`config.mk`:
```
export PLATFORM = asap7
export DESIGN_NAME = sc_debounce_pulse_flat
export DESIGN_NICKNAME = d
export VERILOG_FILES = /design/src/rtl/sc_debounce_pkg.sv /design/src/rtl/sc_debounce_pulse_if.sv /design/src/rtl/sc_sync2.sv /design/src/rtl/sc_debounce_pulse.sv /design/src/flat_wrapper.sv
export SDC_FILE = /design/constraint.sdc
export NUM_CORES = 1
export LEC_CHECK = 0
export ABC_AREA = 0
export BUFFER_PORTS_ARGS = -buffer_cell BUFx2_ASAP7_75t_R
export CORE_MARGIN = 1
export CORE_UTILIZATION = 55
export CORNER = TC
export DETAILED_ROUTE_END_ITERATION = 12
export PLACE_DENSITY = 0.79
export SLEW_MARGIN = 20
export SYNTH_ARGS = -nofsm -noshare
export SYNTH_HDL_FRONTEND = slang
export SYNTH_HIERARCHICAL = 1
export SYNTH_MINIMUM_KEEP_SIZE = 0
export SYNTH_SLANG_ARGS = --single-unit
```
`constraint.sdc`:
```
# times in ps, capacitances in fF
create_clock -name SC_DEBOUNCE_CLOCK_50 -period 380 [get_ports SC_DEBOUNCE_CLOCK_50]
set_input_delay 19 -clock SC_DEBOUNCE_CLOCK_50 [delete_from_list [all_inputs] [get_ports SC_DEBOUNCE_CLOCK_50]]
set_output_delay 19 -clock SC_DEBOUNCE_CLOCK_50 [all_outputs]
set_load 0.5 [all_outputs]
```
`src/rtl/sc_debounce_pkg.sv`:
```
// sc_debounce_pkg: shared state encoding and pulse polarity for the pushbutton debouncer.
package sc_debounce_pkg;
  typedef enum logic [1:0] {
    IDLE      = 2'd0,
    ARM_PRESS = 2'd1,
    PRESSED   = 2'd2,
    ARM_REL   = 2'd3
  } state_e;
  localparam logic PULSE_ACTIVE = 1'b0;
endpackage

```
`src/rtl/sc_debounce_pulse_if.sv`:
```
// sc_debounce_pulse_if: raw key in, debounced pulse and level out.
interface sc_debounce_pulse_if;
  import sc_debounce_pkg::*;
  logic SC_DEBOUNCE_button_InLow;
  logic SC_DEBOUNCE_pulse_OutLow;
  logic SC_DEBOUNCE_level_OutHigh;
  modport master (
    output SC_DEBOUNCE_button_InLow,
    input  SC_DEBOUNCE_pulse_OutLow,
    input  SC_DEBOUNCE_level_OutHigh
  );
  modport slave (
    input  SC_DEBOUNCE_button_InLow,
    output SC_DEBOUNCE_pulse_OutLow,
    output SC_DEBOUNCE_level_OutHigh
  );
endinterface

```
`src/rtl/sc_sync2.sv`:
```
// sc_sync2: two-flop synchronizer for active-low board keys; resets to released (1).
module sc_sync2 (
  input  logic clk,
  input  logic rst_n,
  input  logic d_in,
  output logic sync_q
);
  logic meta_q;
  always_ff @(posedge clk or negedge rst_n) begin
    if (!rst_n) begin
      meta_q <= 1'b1;
      sync_q <= 1'b1;
    end else begin
      meta_q <= d_in;
      sync_q <= meta_q;
    end
  end
endmodule

```
`src/rtl/sc_debounce_pulse.sv`:
```
// sc_debounce_pulse: debounces a raw pushbutton into one active-low pulse per press plus a level.
module sc_debounce_pulse
  import sc_debounce_pkg::*;
#(
  parameter int DEBOUNCE_CYCLES = 1000000,
  parameter int CNT_WIDTH       = $clog2(DEBOUNCE_CYCLES)
) (
  input logic               SC_DEBOUNCE_CLOCK_50,
  input logic               SC_DEBOUNCE_RESET_InLow,
  sc_debounce_pulse_if.slave bus
);
  localparam logic [CNT_WIDTH-1:0] CNT_MAX = CNT_WIDTH'(DEBOUNCE_CYCLES - 1);
  localparam logic [CNT_WIDTH-1:0] CNT_ONE = CNT_WIDTH'(1);
  logic                 sync_q;
  state_e               state_q, state_d;
  logic [CNT_WIDTH-1:0] cnt_q, cnt_d;
  logic                 pulse_q, pulse_d;
  logic                 level_q, level_d;
  sc_sync2 u_sync (
    .clk    (SC_DEBOUNCE_CLOCK_50),
    .rst_n  (SC_DEBOUNCE_RESET_InLow),
    .d_in   (bus.SC_DEBOUNCE_button_InLow),
    .sync_q (sync_q)
  );
  always_comb begin
    state_d = state_q;
    cnt_d   = cnt_q;
    case (state_q)
      IDLE: begin
        if (!sync_q) begin
          state_d = ARM_PRESS;
          cnt_d   = CNT_ONE;
        end
      end
      ARM_PRESS: begin
        if (sync_q) begin
          state_d = IDLE;
          cnt_d   = '0;
        end else if (cnt_q == CNT_MAX) begin
          state_d = PRESSED;
          cnt_d   = '0;
        end else begin
          cnt_d = cnt_q + CNT_ONE;
        end
      end
      PRESSED: begin
        if (sync_q) begin
          state_d = ARM_REL;
          cnt_d   = CNT_ONE;
        end
      end
      ARM_REL: begin
        if (!sync_q) begin
          state_d = PRESSED;
          cnt_d   = '0;
        end else if (cnt_q == CNT_MAX) begin
          state_d = IDLE;
          cnt_d   = '0;
        end else begin
          cnt_d = cnt_q + CNT_ONE;
        end
      end
      default: begin
        state_d = IDLE;
        cnt_d   = '0;
      end
    endcase
    // The pulse fires only on the single accepting transition, never while held.
    pulse_d = (state_q == ARM_PRESS && !sync_q && cnt_q == CNT_MAX) ? PULSE_ACTIVE : ~PULSE_ACTIVE;
    level_d = (state_d == PRESSED) || (state_d == ARM_REL);
  end
  always_ff @(posedge SC_DEBOUNCE_CLOCK_50 or negedge SC_DEBOUNCE_RESET_InLow) begin
    if (!SC_DEBOUNCE_RESET_InLow) begin
      state_q <= IDLE;
      cnt_q   <= '0;
      pulse_q <= ~PULSE_ACTIVE;
      level_q <= 1'b0;
    end else begin
      state_q <= state_d;
      cnt_q   <= cnt_d;
      pulse_q <= pulse_d;
      level_q <= level_d;
    end
  end
  assign bus.SC_DEBOUNCE_pulse_OutLow  = pulse_q;
  assign bus.SC_DEBOUNCE_level_OutHigh = level_q;
endmodule

```
`src/flat_wrapper.sv`:
```
// flat-port wrapper written by rule: the top's interface ports become plain ports
module sc_debounce_pulse_flat import sc_debounce_pkg::*;
#(
  parameter int DEBOUNCE_CYCLES = 1000000,
  parameter int CNT_WIDTH       = $clog2(DEBOUNCE_CYCLES)
)
  (SC_DEBOUNCE_CLOCK_50, SC_DEBOUNCE_RESET_InLow, bus_SC_DEBOUNCE_button_InLow, bus_SC_DEBOUNCE_pulse_OutLow, bus_SC_DEBOUNCE_level_OutHigh);
  sc_debounce_pulse_if bus_i ();
  input logic SC_DEBOUNCE_CLOCK_50;
  input logic SC_DEBOUNCE_RESET_InLow;
  input wire logic [$bits(bus_i.SC_DEBOUNCE_button_InLow)-1:0] bus_SC_DEBOUNCE_button_InLow;
  output wire logic [$bits(bus_i.SC_DEBOUNCE_pulse_OutLow)-1:0] bus_SC_DEBOUNCE_pulse_OutLow;
  output wire logic [$bits(bus_i.SC_DEBOUNCE_level_OutHigh)-1:0] bus_SC_DEBOUNCE_level_OutHigh;
  assign bus_i.SC_DEBOUNCE_button_InLow = bus_SC_DEBOUNCE_button_InLow;
  assign bus_SC_DEBOUNCE_pulse_OutLow = bus_i.SC_DEBOUNCE_pulse_OutLow;
  assign bus_SC_DEBOUNCE_level_OutHigh = bus_i.SC_DEBOUNCE_level_OutHigh;
  sc_debounce_pulse #(.DEBOUNCE_CYCLES(DEBOUNCE_CYCLES), .CNT_WIDTH(CNT_WIDTH)) u_core (.SC_DEBOUNCE_CLOCK_50(SC_DEBOUNCE_CLOCK_50), .SC_DEBOUNCE_RESET_InLow(SC_DEBOUNCE_RESET_InLow), .bus(bus_i));
endmodule
```
==> results.md, run 1 <==
* R2R depth at 5
* Final setup margin at 51.1 ps
* CTS Root Cell: BUFx2
* Worst slack, placed at 61.2 ps
* FF-to-FF End: u_core/cnt_q[19]
* Synth cell count leaders: 25 x AO21x1, 25 x DFFASRHQNx1, 24 x INVx1
* Placed cell areas at 22.8 sq um
* Post-synthesis average cell area at 0.135 sq um
* Number of global-route vias before repair at 1302
* # DRC at 0
* Port-buffer cells at 4
* Crit end category: flop
* Post-synthesis sequential area ratio at 45.8%
* Post-DRT Antenna Nets at 0
* Slew headroom at 69.8%
* Adder-cell share of the synthesized area at 0%
* CTS max path bufs at 2
* Final setup vio count at 0
* Aggregate routed wire length at 332 um
* Worst-path clk slew at 44 ps
* Crit share post-route at 86.5%
* Asr flop ratio synth at 100%
* Min-delay worst type: in2async
* Hold Fails Final Rpt at 0
* I/O pin cnt at 5
* Htree depth at 1
* Initial Utilization at 57.1%
* Placer Congestion at 0.493
* # rows at 22
* Simple-Gate Fraction of Synth Area at 24.1%
* Die ar. at 66.1 sq um
* Vias at 1427
* Area grow syn2layout at 14.1%
* Reg2reg start: u_core/cnt_q[1]
* Mapped Area at 20.7 sq um
* Largest family of logic cells by synthesized area: simple AND/OR/NAND/NOR gates
* Maximum VDD drop at 1.63 mV
* Crit start category: flop
* ANT cells at 0
* Area leader, netlist: DFFASRHQNx1
* Max_cap viols at 0
* Netlist cell types at 29
* Final Util at 65.1%
* Core region area at 36.2 sq um
* Worst setup path startpoint: u_core/cnt_q[1]
* Clock net sink count at 25
* RSZ-0062 raised after global routing: no
* Post-CTS setup buffers at 0
* Crit Path Max Fanout at 8
* All-Layer GR Usage at 6.44%
* Largest net degree at the start of global routing at 27
* DR WL/cell at 1.44 um
* Total grt overflow at 0
* R2R Setup Slk at 51 ps
* Post-synthesis compound-gate area fraction at 19.2%
* Final min period at 329 ps
* DP Wirelength at 236 um
* Pre-antenna DRT Iters at 3
* CTS tree: built
* Fin Setup TNS at 0 ps
* Die Wd at 8.13 um
* Layout cell share with drive strength beyond 1 at 20.4%
* Critical path type: reg2reg
* Worst Path Required at 414 ps
* Global-route wire length before repair at 555 um
* Top_reg_cell synth: DFFASRHQNx1
* Pwr Density at 4140 nW/um^2
* Synth top area share at 45.8%
* Post-CTS Resized at 0
* Worst-skew pair later-pin latency at 51 ps
* Status: completed
* Seq cells post-synth at 25
* Height of the die at 8.13 um
* Nets at 190
* Cts bufs inserted at 3
* Slew Limit Fails at 0
* Cts hold-fix bufs at 7
* Post-Layout Inst Area at 23.6 sq um
* XOR/XNOR share of the synthesized area at 2.40%
* Clock Skew at 6.08 ps
* Fmax at 3.04 GHz
* Number of DRC markers in iteration 0 at 41
* DR vias/cell at 6.20
* Worst Tran Pin Value at 96.6 ps
* Worst EP arrival at 362 ps
* Synth Instances at 153
* Largest cells by area after synthesis: DFFASRHQNx1 46%, AO21x1 11%, INVx1 5.1%, OR3x1 3.4%, OR5x1 3.4%
* Leakage at 15.7 nW
* Synth warn at 34
-- per-layer routing --
layer  global-route usage (%)  routed length, um  part of all wire (%)
M4                       1.31                 26                   7.8
M6                          0                  0                     0
M2                       14.1                120                    36
M3                       14.2                180                    54
M7                          0                  0                     0
M5                       1.51                  4                   1.2
-- power by group --
group / leakage (nW) / total [mW] / internal [mW] / switching (mW)
Clock: 0.273 / 0.0336 / 0.0108 / 0.0228
Sequential: 3.74 / 0.0496 / 0.0479 / 0.00168
Combinational: 11.6 / 0.0145 / 0.00541 / 0.00910
-- layout make-up --
cell class | count | area, sq um
clock buffers | 4 | 0.292
multi-input cells | 95 | 9.46
fillers | 183 | 12.6
repair buffers | 11 | 0.802
inverters | 26 | 1.20
tie cells | 25 | 1.09
well taps | 44 | 1.28
flip-flops and latches | 25 | 9.48
-- registers in the layout, indices dropped and copies added (netlist names) --
name                                  count
u_core/bus.SC_DEBOUNCE_level_OutHigh      1
u_core/bus.SC_DEBOUNCE_pulse_OutLow       1
u_core/cnt_q                             20
u_core/state_q                            1
u_core/u_sync/meta_q                      1
u_core/u_sync/sync_q                      1
-- placed cells by master, fill, tap and decap left out, drive strengths merged, types with 2 or more instances in the layout --
cell type,n
OAI21,3
AND3,4
TIEHI,25
XNOR2,2
OR5,6
NOR2,6
INV,26
OR2,8
BUF,15
NAND2,5
AND4,4
OR4,6
OR3,9
AO32,3
AO21,25
AND2,3
OA21,6
DFFASRHQN,25
-- per-stage QoR --
step	std cells	power (mW)	hold slack, ps
final	230	0.0977	3.54
after global routing	230	0.101	4.91
after CTS	230	0.0976	3.06
after detailed placement	219	0.0645	24.5
after global placement	219	0.0642	24.6
after floorplan	176	0.0624	-7.67
-- cells by family after synthesis --
family / count (synthesis)
AND/OR/NAND/NOR: 52
flip-flops: 25
AO/OA/AOI/OAI: 40
other: 2
buffers and inverters: 31
XOR/XNOR: 3
-- worst max-delay path, cell delays in order (launching register included) --
cell and delay, ps:
DFFASRHQNx1 77, OR5x1 74, OR4x1 60, OR4x1 45
XOR2x2 35, OA21x2 21
-- how the worst max path moves through the flow --
stage | cells past startpoint | slack, ps | to
floorplan | 6 | 80 | u_core/cnt_q[19]
global placement | 5 | 66 | u_core/cnt_q[19]
detailed placement | 5 | 61 | u_core/cnt_q[19]
CTS | 5 | 54 | u_core/cnt_q[19]
global route | 5 | 47 | u_core/cnt_q[19]
finish | 5 | 51 | u_core/cnt_q[19]
(Power assumes the default switching activity.)
==> inputs of run 2 (changes only) <==
==> constraint.sdc (replaced) <==
# times in ps, capacitances in fF
create_clock -name SC_DEBOUNCE_CLOCK_50 -period 340 [get_ports SC_DEBOUNCE_CLOCK_50]
set_input_delay 17 -clock SC_DEBOUNCE_CLOCK_50 [delete_from_list [all_inputs] [get_ports SC_DEBOUNCE_CLOCK_50]]
set_output_delay 17 -clock SC_DEBOUNCE_CLOCK_50 [all_outputs]
set_load 0.5 [all_outputs]
==> results.md, run 2 (synthesized netlist as in run 1, its figures left out) <==
* Worst Tran Pin Value at 102 ps
* Number of DRC markers in iteration 0 at 45
* Most frequent cells in the layout: 25 x AO21x1, 25 x DFFASRHQNx1, 25 x TIEHIx1, 24 x INVx1, 15 x BUFx2
* Layout cell share with drive strength beyond 1 at 22.1%
* Clock net sink count at 25
* DR vias/cell at 6.32
* Worst slack, placed at 21.7 ps
* Status: completed
* Number of global-route vias before repair at 1377
* # DRC at 0
* Fin Setup TNS at 0 ps
* Worst EP arrival at 359 ps
* Nets at 194
* CP cell instances: OR5x1 > OR4x1 > OR4x1 > XOR2x2 > OA21x2
* Internal at 0.0718 mW
* All-Layer GR Usage at 6.82%
* Crit share post-route at 95.8%
* Hold Fails Final Rpt at 0
* Port-buffer cells at 4
* Leakage at 16.4 nW
* Placer Congestion at 0.491
* Min-delay worst type: in2async
* CTS tree: built
* Htree depth at 1
* I/O pin cnt at 5
* Fmax at 3.07 GHz
* Switching share of power at 33.9%
* Post-CTS Resized at 0
* Vias at 1479
* Worst Path Required at 374 ps
* RSZ-0062 raised after global routing: no
* Die ar. at 66.1 sq um
* Area grow syn2layout at 15.8%
* Max stage delay on crit path at 75 ps
* Comb power frac at 15.2%
* Total grt overflow at 0
* Largest net degree at the start of global routing at 27
* Max_cap viols at 0
* Final min period at 326 ps
* Reg2reg start: u_core/cnt_q[0]
* Slew Limit Fails at 0
* Initial Utilization at 57.1%
* CTS Root Cell: BUFx2
* Pwr Total at 0.109 mW
* Fillers at 182
* Worst-path clk slew at 40 ps
* Clock Skew at 4.59 ps
* Largest register FFs at 20
* Core region area at 36.2 sq um
* Final setup vio count at 0
* Crit end category: flop
* Cts hold-fix bufs at 7
* Slew headroom at 68.3%
* Power share of the clock group at 33.8%
* Worst-skew pair later-pin latency at 49 ps
* Global-route wire length before repair at 579 um
* Most used cell, CP: OR4x1
* Crit Path Max Fanout at 8
* # rows at 22
* Crit start category: flop
* CTS max path bufs at 2
* Reg with most FFs: u_core/cnt_q
* Critical path type: reg2reg
* Worst setup path startpoint: u_core/cnt_q[0]
* Height of the die at 8.13 um
* Post-DRT Antenna Nets at 0
* Die Wd at 8.13 um
* DP Wirelength at 254 um
* Post-CTS setup buffers at 0
* Final setup margin at 14.2 ps
* Flop pwr share at 51.0%
* Aggregate routed wire length at 347 um
* Switch Pwr at 0.0369 mW
* Cts bufs inserted at 3
* Crit path max-delay cell type: DFFASRHQNx1
* Maximum VDD drop at 1.61 mV
* Pre-antenna DRT Iters at 4
* DR WL/cell at 1.48 um
* ANT cells at 0
* Pwr Density at 4540 nW/um^2
-- run 2: cell types whose count changed in the layout (fill, tap and decap cells not counted) --
cell | before | now
BUFx3 | 0 | 4
-- run 2: power groups by stage --
stage,clock network [mW],logic [mW],registers [mW]
finish,0.0368,0.0165,0.0555
detailed placement,0,0.0150,0.0575
CTS,0.0374,0.0164,0.0554
floorplan,0,0.0128,0.0569
global placement,0,0.0146,0.0574
global route,0.0399,0.0175,0.0555
-- run 2: layout make-up --
class	instances	area (sq um)	share of cell area, %
Clock buffer	4	0.292	1.22
Multi-Input combinational cell	95	9.46	39.5
Tie cell	25	1.09	4.56
Inverter	26	1.20	4.99
Timing Repair Buffer	15	1.15	4.81
Sequential cell	25	9.48	39.6
Tap cell	44	1.28	5.36
-- run 2: critical path: cells and delay by family, from the launching register on --
| kind | cells | cell delay, ps |
|---|---|---|
| and+or+nand+nor | 3 | 177 |
| AOI/OAI and AO/OA | 1 | 21 |
| xor gates and xnor gates | 1 | 35 |
| DFF | 1 | 75 |
-- run 2: through the flow --
| stage | hold slack [ps] | area [sq um] | util [%] | cells |
|---|---|---|---|---|
| after global routing | 1.99 | 24.0 | 66.1 | 234 |
| final | 1.73 | 24.0 | 66.1 | 234 |
| after detailed placement | 22.5 | 23.2 | 63.9 | 223 |
| after CTS | 0.966 | 24.0 | 66.1 | 234 |
| after global placement | 22.6 | 23.2 | 63.9 | 223 |
| after floorplan | -9.67 | 21.7 | - | 176 |
-- run 2: per-layer routing --
layer  routed length (um)  GRT usage, %  part of all wire, %
M7                      0             0                    0
M3                    186          15.1                   54
M4                     33          1.44                  9.5
M2                    121          14.5                   35
M6                      0             0                    0
M5                      5          2.03                  1.4
-- run 2: final timing paths --
check	slack (ps)	to	cells after the start
max	14	u_core/cnt_q[19]	5
min	2	u_core/u_sync/sync_q	4
max reg2reg	14	u_core/cnt_q[19]	5
min reg2reg	49	u_core/u_sync/sync_q	1
max in group asynchronous	259	u_core/cnt_q[12]	5
min in group SC_DEBOUNCE_CLOCK_50	11	u_core/u_sync/meta_q	4
==> inputs of run 3 (changes only) <==
--- a/config.mk
+++ b/config.mk
@@ -12,6 +12,7 @@
 export CORNER = TC
 export DETAILED_ROUTE_END_ITERATION = 12
 export PLACE_DENSITY = 0.79
+export REMOVE_ABC_BUFFERS = 1
 export SLEW_MARGIN = 20
 export SYNTH_ARGS = -nofsm -noshare
 export SYNTH_HDL_FRONTEND = slang
==> results.md, run 3 (synthesized netlist as in run 1, its figures left out) <==
* Placed cell areas at 23.2 sq um
* Fin Setup TNS at 0 ps
* Final Instance Count excl. Fillers at 235
* Hold Fails Final Rpt at 0
* Switch Pwr at 0.0375 mW
* Reg with most FFs: u_core/cnt_q
* Post-Layout Inst Area at 24.0 sq um
* Worst Tran Pin Value at 94.2 ps
* RSZ-0062 raised after global routing: no
* Nets at 195
* Worst slack, placed at 21.2 ps
* Comb power frac at 15.1%
* Largest net degree at the start of global routing at 27
* # DRC at 0
* Htree depth at 1
* Hold_sp: bus_SC_DEBOUNCE_button_InLow
* Crit share post-route at 95.9%
* Height of the die at 8.13 um
* Final min period at 326 ps
* DR vias/cell at 6.21
* DP Wirelength at 253 um
* Most used cell, CP: OR4x1
* Critical path type: reg2reg
* Hold path depth at 4
* Number of global-route vias before repair at 1370
* Placer Congestion at 0.483
* CTS tree: built
* Placed cells at 223
* Aggregate routed wire length at 343 um
* Pwr Density at 4560 nW/um^2
* Worst Hold Path EP: u_core/u_sync/meta_q
* CP delay by family, top: simple AND/OR/NAND/NOR gates
* Core region area at 36.2 sq um
* Buf+Inv Stages, Crit Path at 0
* Final Util at 66.3%
* R2R depth at 5
* Crit Path Max Fanout at 8
* Worst-path clk slew at 43 ps
* Cts hold-fix bufs at 8
* Pwr Total at 0.110 mW
* Slew Limit Fails at 0
* CP cell instances: OR5x1 > OR4x1 > OR4x1 > XOR2x2 > OA21x2
* ANT cells at 0
* Clock Skew at 6.00 ps
* Initial Utilization at 57.1%
* Max_cap viols at 0
* Die ar. at 66.1 sq um
* Crit start category: flop
* Crit path max-delay cell type: DFFASRHQNx1
* Min-delay worst type: in2reg
* Post-CTS Resized at 0
* Worst-skew pair later-pin latency at 51 ps
* Fillers at 186
* Most frequent cells in the layout: 25 x AO21x1, 25 x DFFASRHQNx1, 25 x TIEHIx1, 24 x INVx1, 16 x BUFx2
* I/O pin cnt at 5
* Post-CTS setup buffers at 0
* Fmax at 3.07 GHz
* Internal at 0.0720 mW
* Largest register FFs at 20
* Final setup vio count at 0
* Worst Path Required at 374 ps
* R2R Setup Slk at 14 ps
* Clock net sink count at 25
* DR WL/cell at 1.46 um
* Crit end category: flop
* Worst EP arrival at 360 ps
* CTS max path bufs at 2
* Flop pwr share at 50.6%
* Power share of the clock group at 34.3%
* Area grow syn2layout at 16.1%
* Reg2reg start: u_core/cnt_q[0]
* Maximum VDD drop at 1.63 mV
* Post-DRT Antenna Nets at 0
* Hold WS at 9.51 ps
* All-Layer GR Usage at 6.84%
* FF-to-FF End: u_core/cnt_q[19]
* Global-route wire length before repair at 585 um
* Cts bufs inserted at 3
* Switching share of power at 34.3%
* Number of DRC markers in iteration 0 at 23
* Pre-antenna DRT Iters at 2
* # rows at 22
* Slew headroom at 70.6%
* Max stage delay on crit path at 76 ps
* Vias at 1459
* Layout cell share with drive strength beyond 1 at 22.5%
* Die Wd at 8.13 um
* CTS Root Cell: BUFx2
* Status: completed
* Leakage at 16.5 nW
* Port-buffer cells at 4
* Final setup margin at 13.8 ps
* Total grt overflow at 0
## run 3: cell count changes in the layout (fill, tap and decap cells not counted), sizes merged
cell / change
BUF: +1
## run 3: power groups by stage
stage | sequential (mW) | combinational (mW) | clock [mW]
2_1_floorplan | 0.0573 | 0.0116 | 0
3_3_place_gp | 0.0574 | 0.0146 | 0
3_5_place_dp | 0.0575 | 0.0148 | 0
4_1_cts | 0.0555 | 0.0164 | 0.0381
5_1_grt | 0.0556 | 0.0176 | 0.0403
6_report | 0.0554 | 0.0165 | 0.0376
## run 3: how the worst max path moves through the flow
stage                         start                to  slack, ps  cells past startpoint
finish              u_core/cnt_q[0]  u_core/cnt_q[19]         14                      5
global route        u_core/cnt_q[0]  u_core/cnt_q[19]          9                      5
CTS                 u_core/cnt_q[0]  u_core/cnt_q[19]         16                      5
detailed placement  u_core/cnt_q[1]  u_core/cnt_q[19]         21                      5
global placement    u_core/cnt_q[1]  u_core/cnt_q[19]         26                      5
floorplan           u_core/cnt_q[1]  u_core/cnt_q[19]         36                      5
## run 3: area by class of cell
type                            instances  area [sq um]  share of cell area [%]
Inverter                               26          1.20                    4.98
Multi-Input combinational cell         95          9.46                    39.4
Tie cell                               25          1.09                    4.55
Tap cell                               44          1.28                    5.34
Timing Repair Buffer                   16          1.22                    5.10
Sequential cell                        25          9.48                    39.4
Clock buffer                            4         0.292                    1.21
## run 3: tightest hold or removal path, cell delays in order
cell,delay [ps]
BUFx2,15
BUFx2,17
BUFx2,17
BUFx2,17
## run 3: routing by layer
metal / up-vias / GRT usage (%) / wire [um]
M4: 7 / 1.44 / 27
M2: 808 / 14.6 / 120
M3: 69 / 15.1 / 188
M1: 575 / - / -
M6: 0 / 0 / 0
M7: - / 0 / 0
M5: 0 / 1.90 / 5
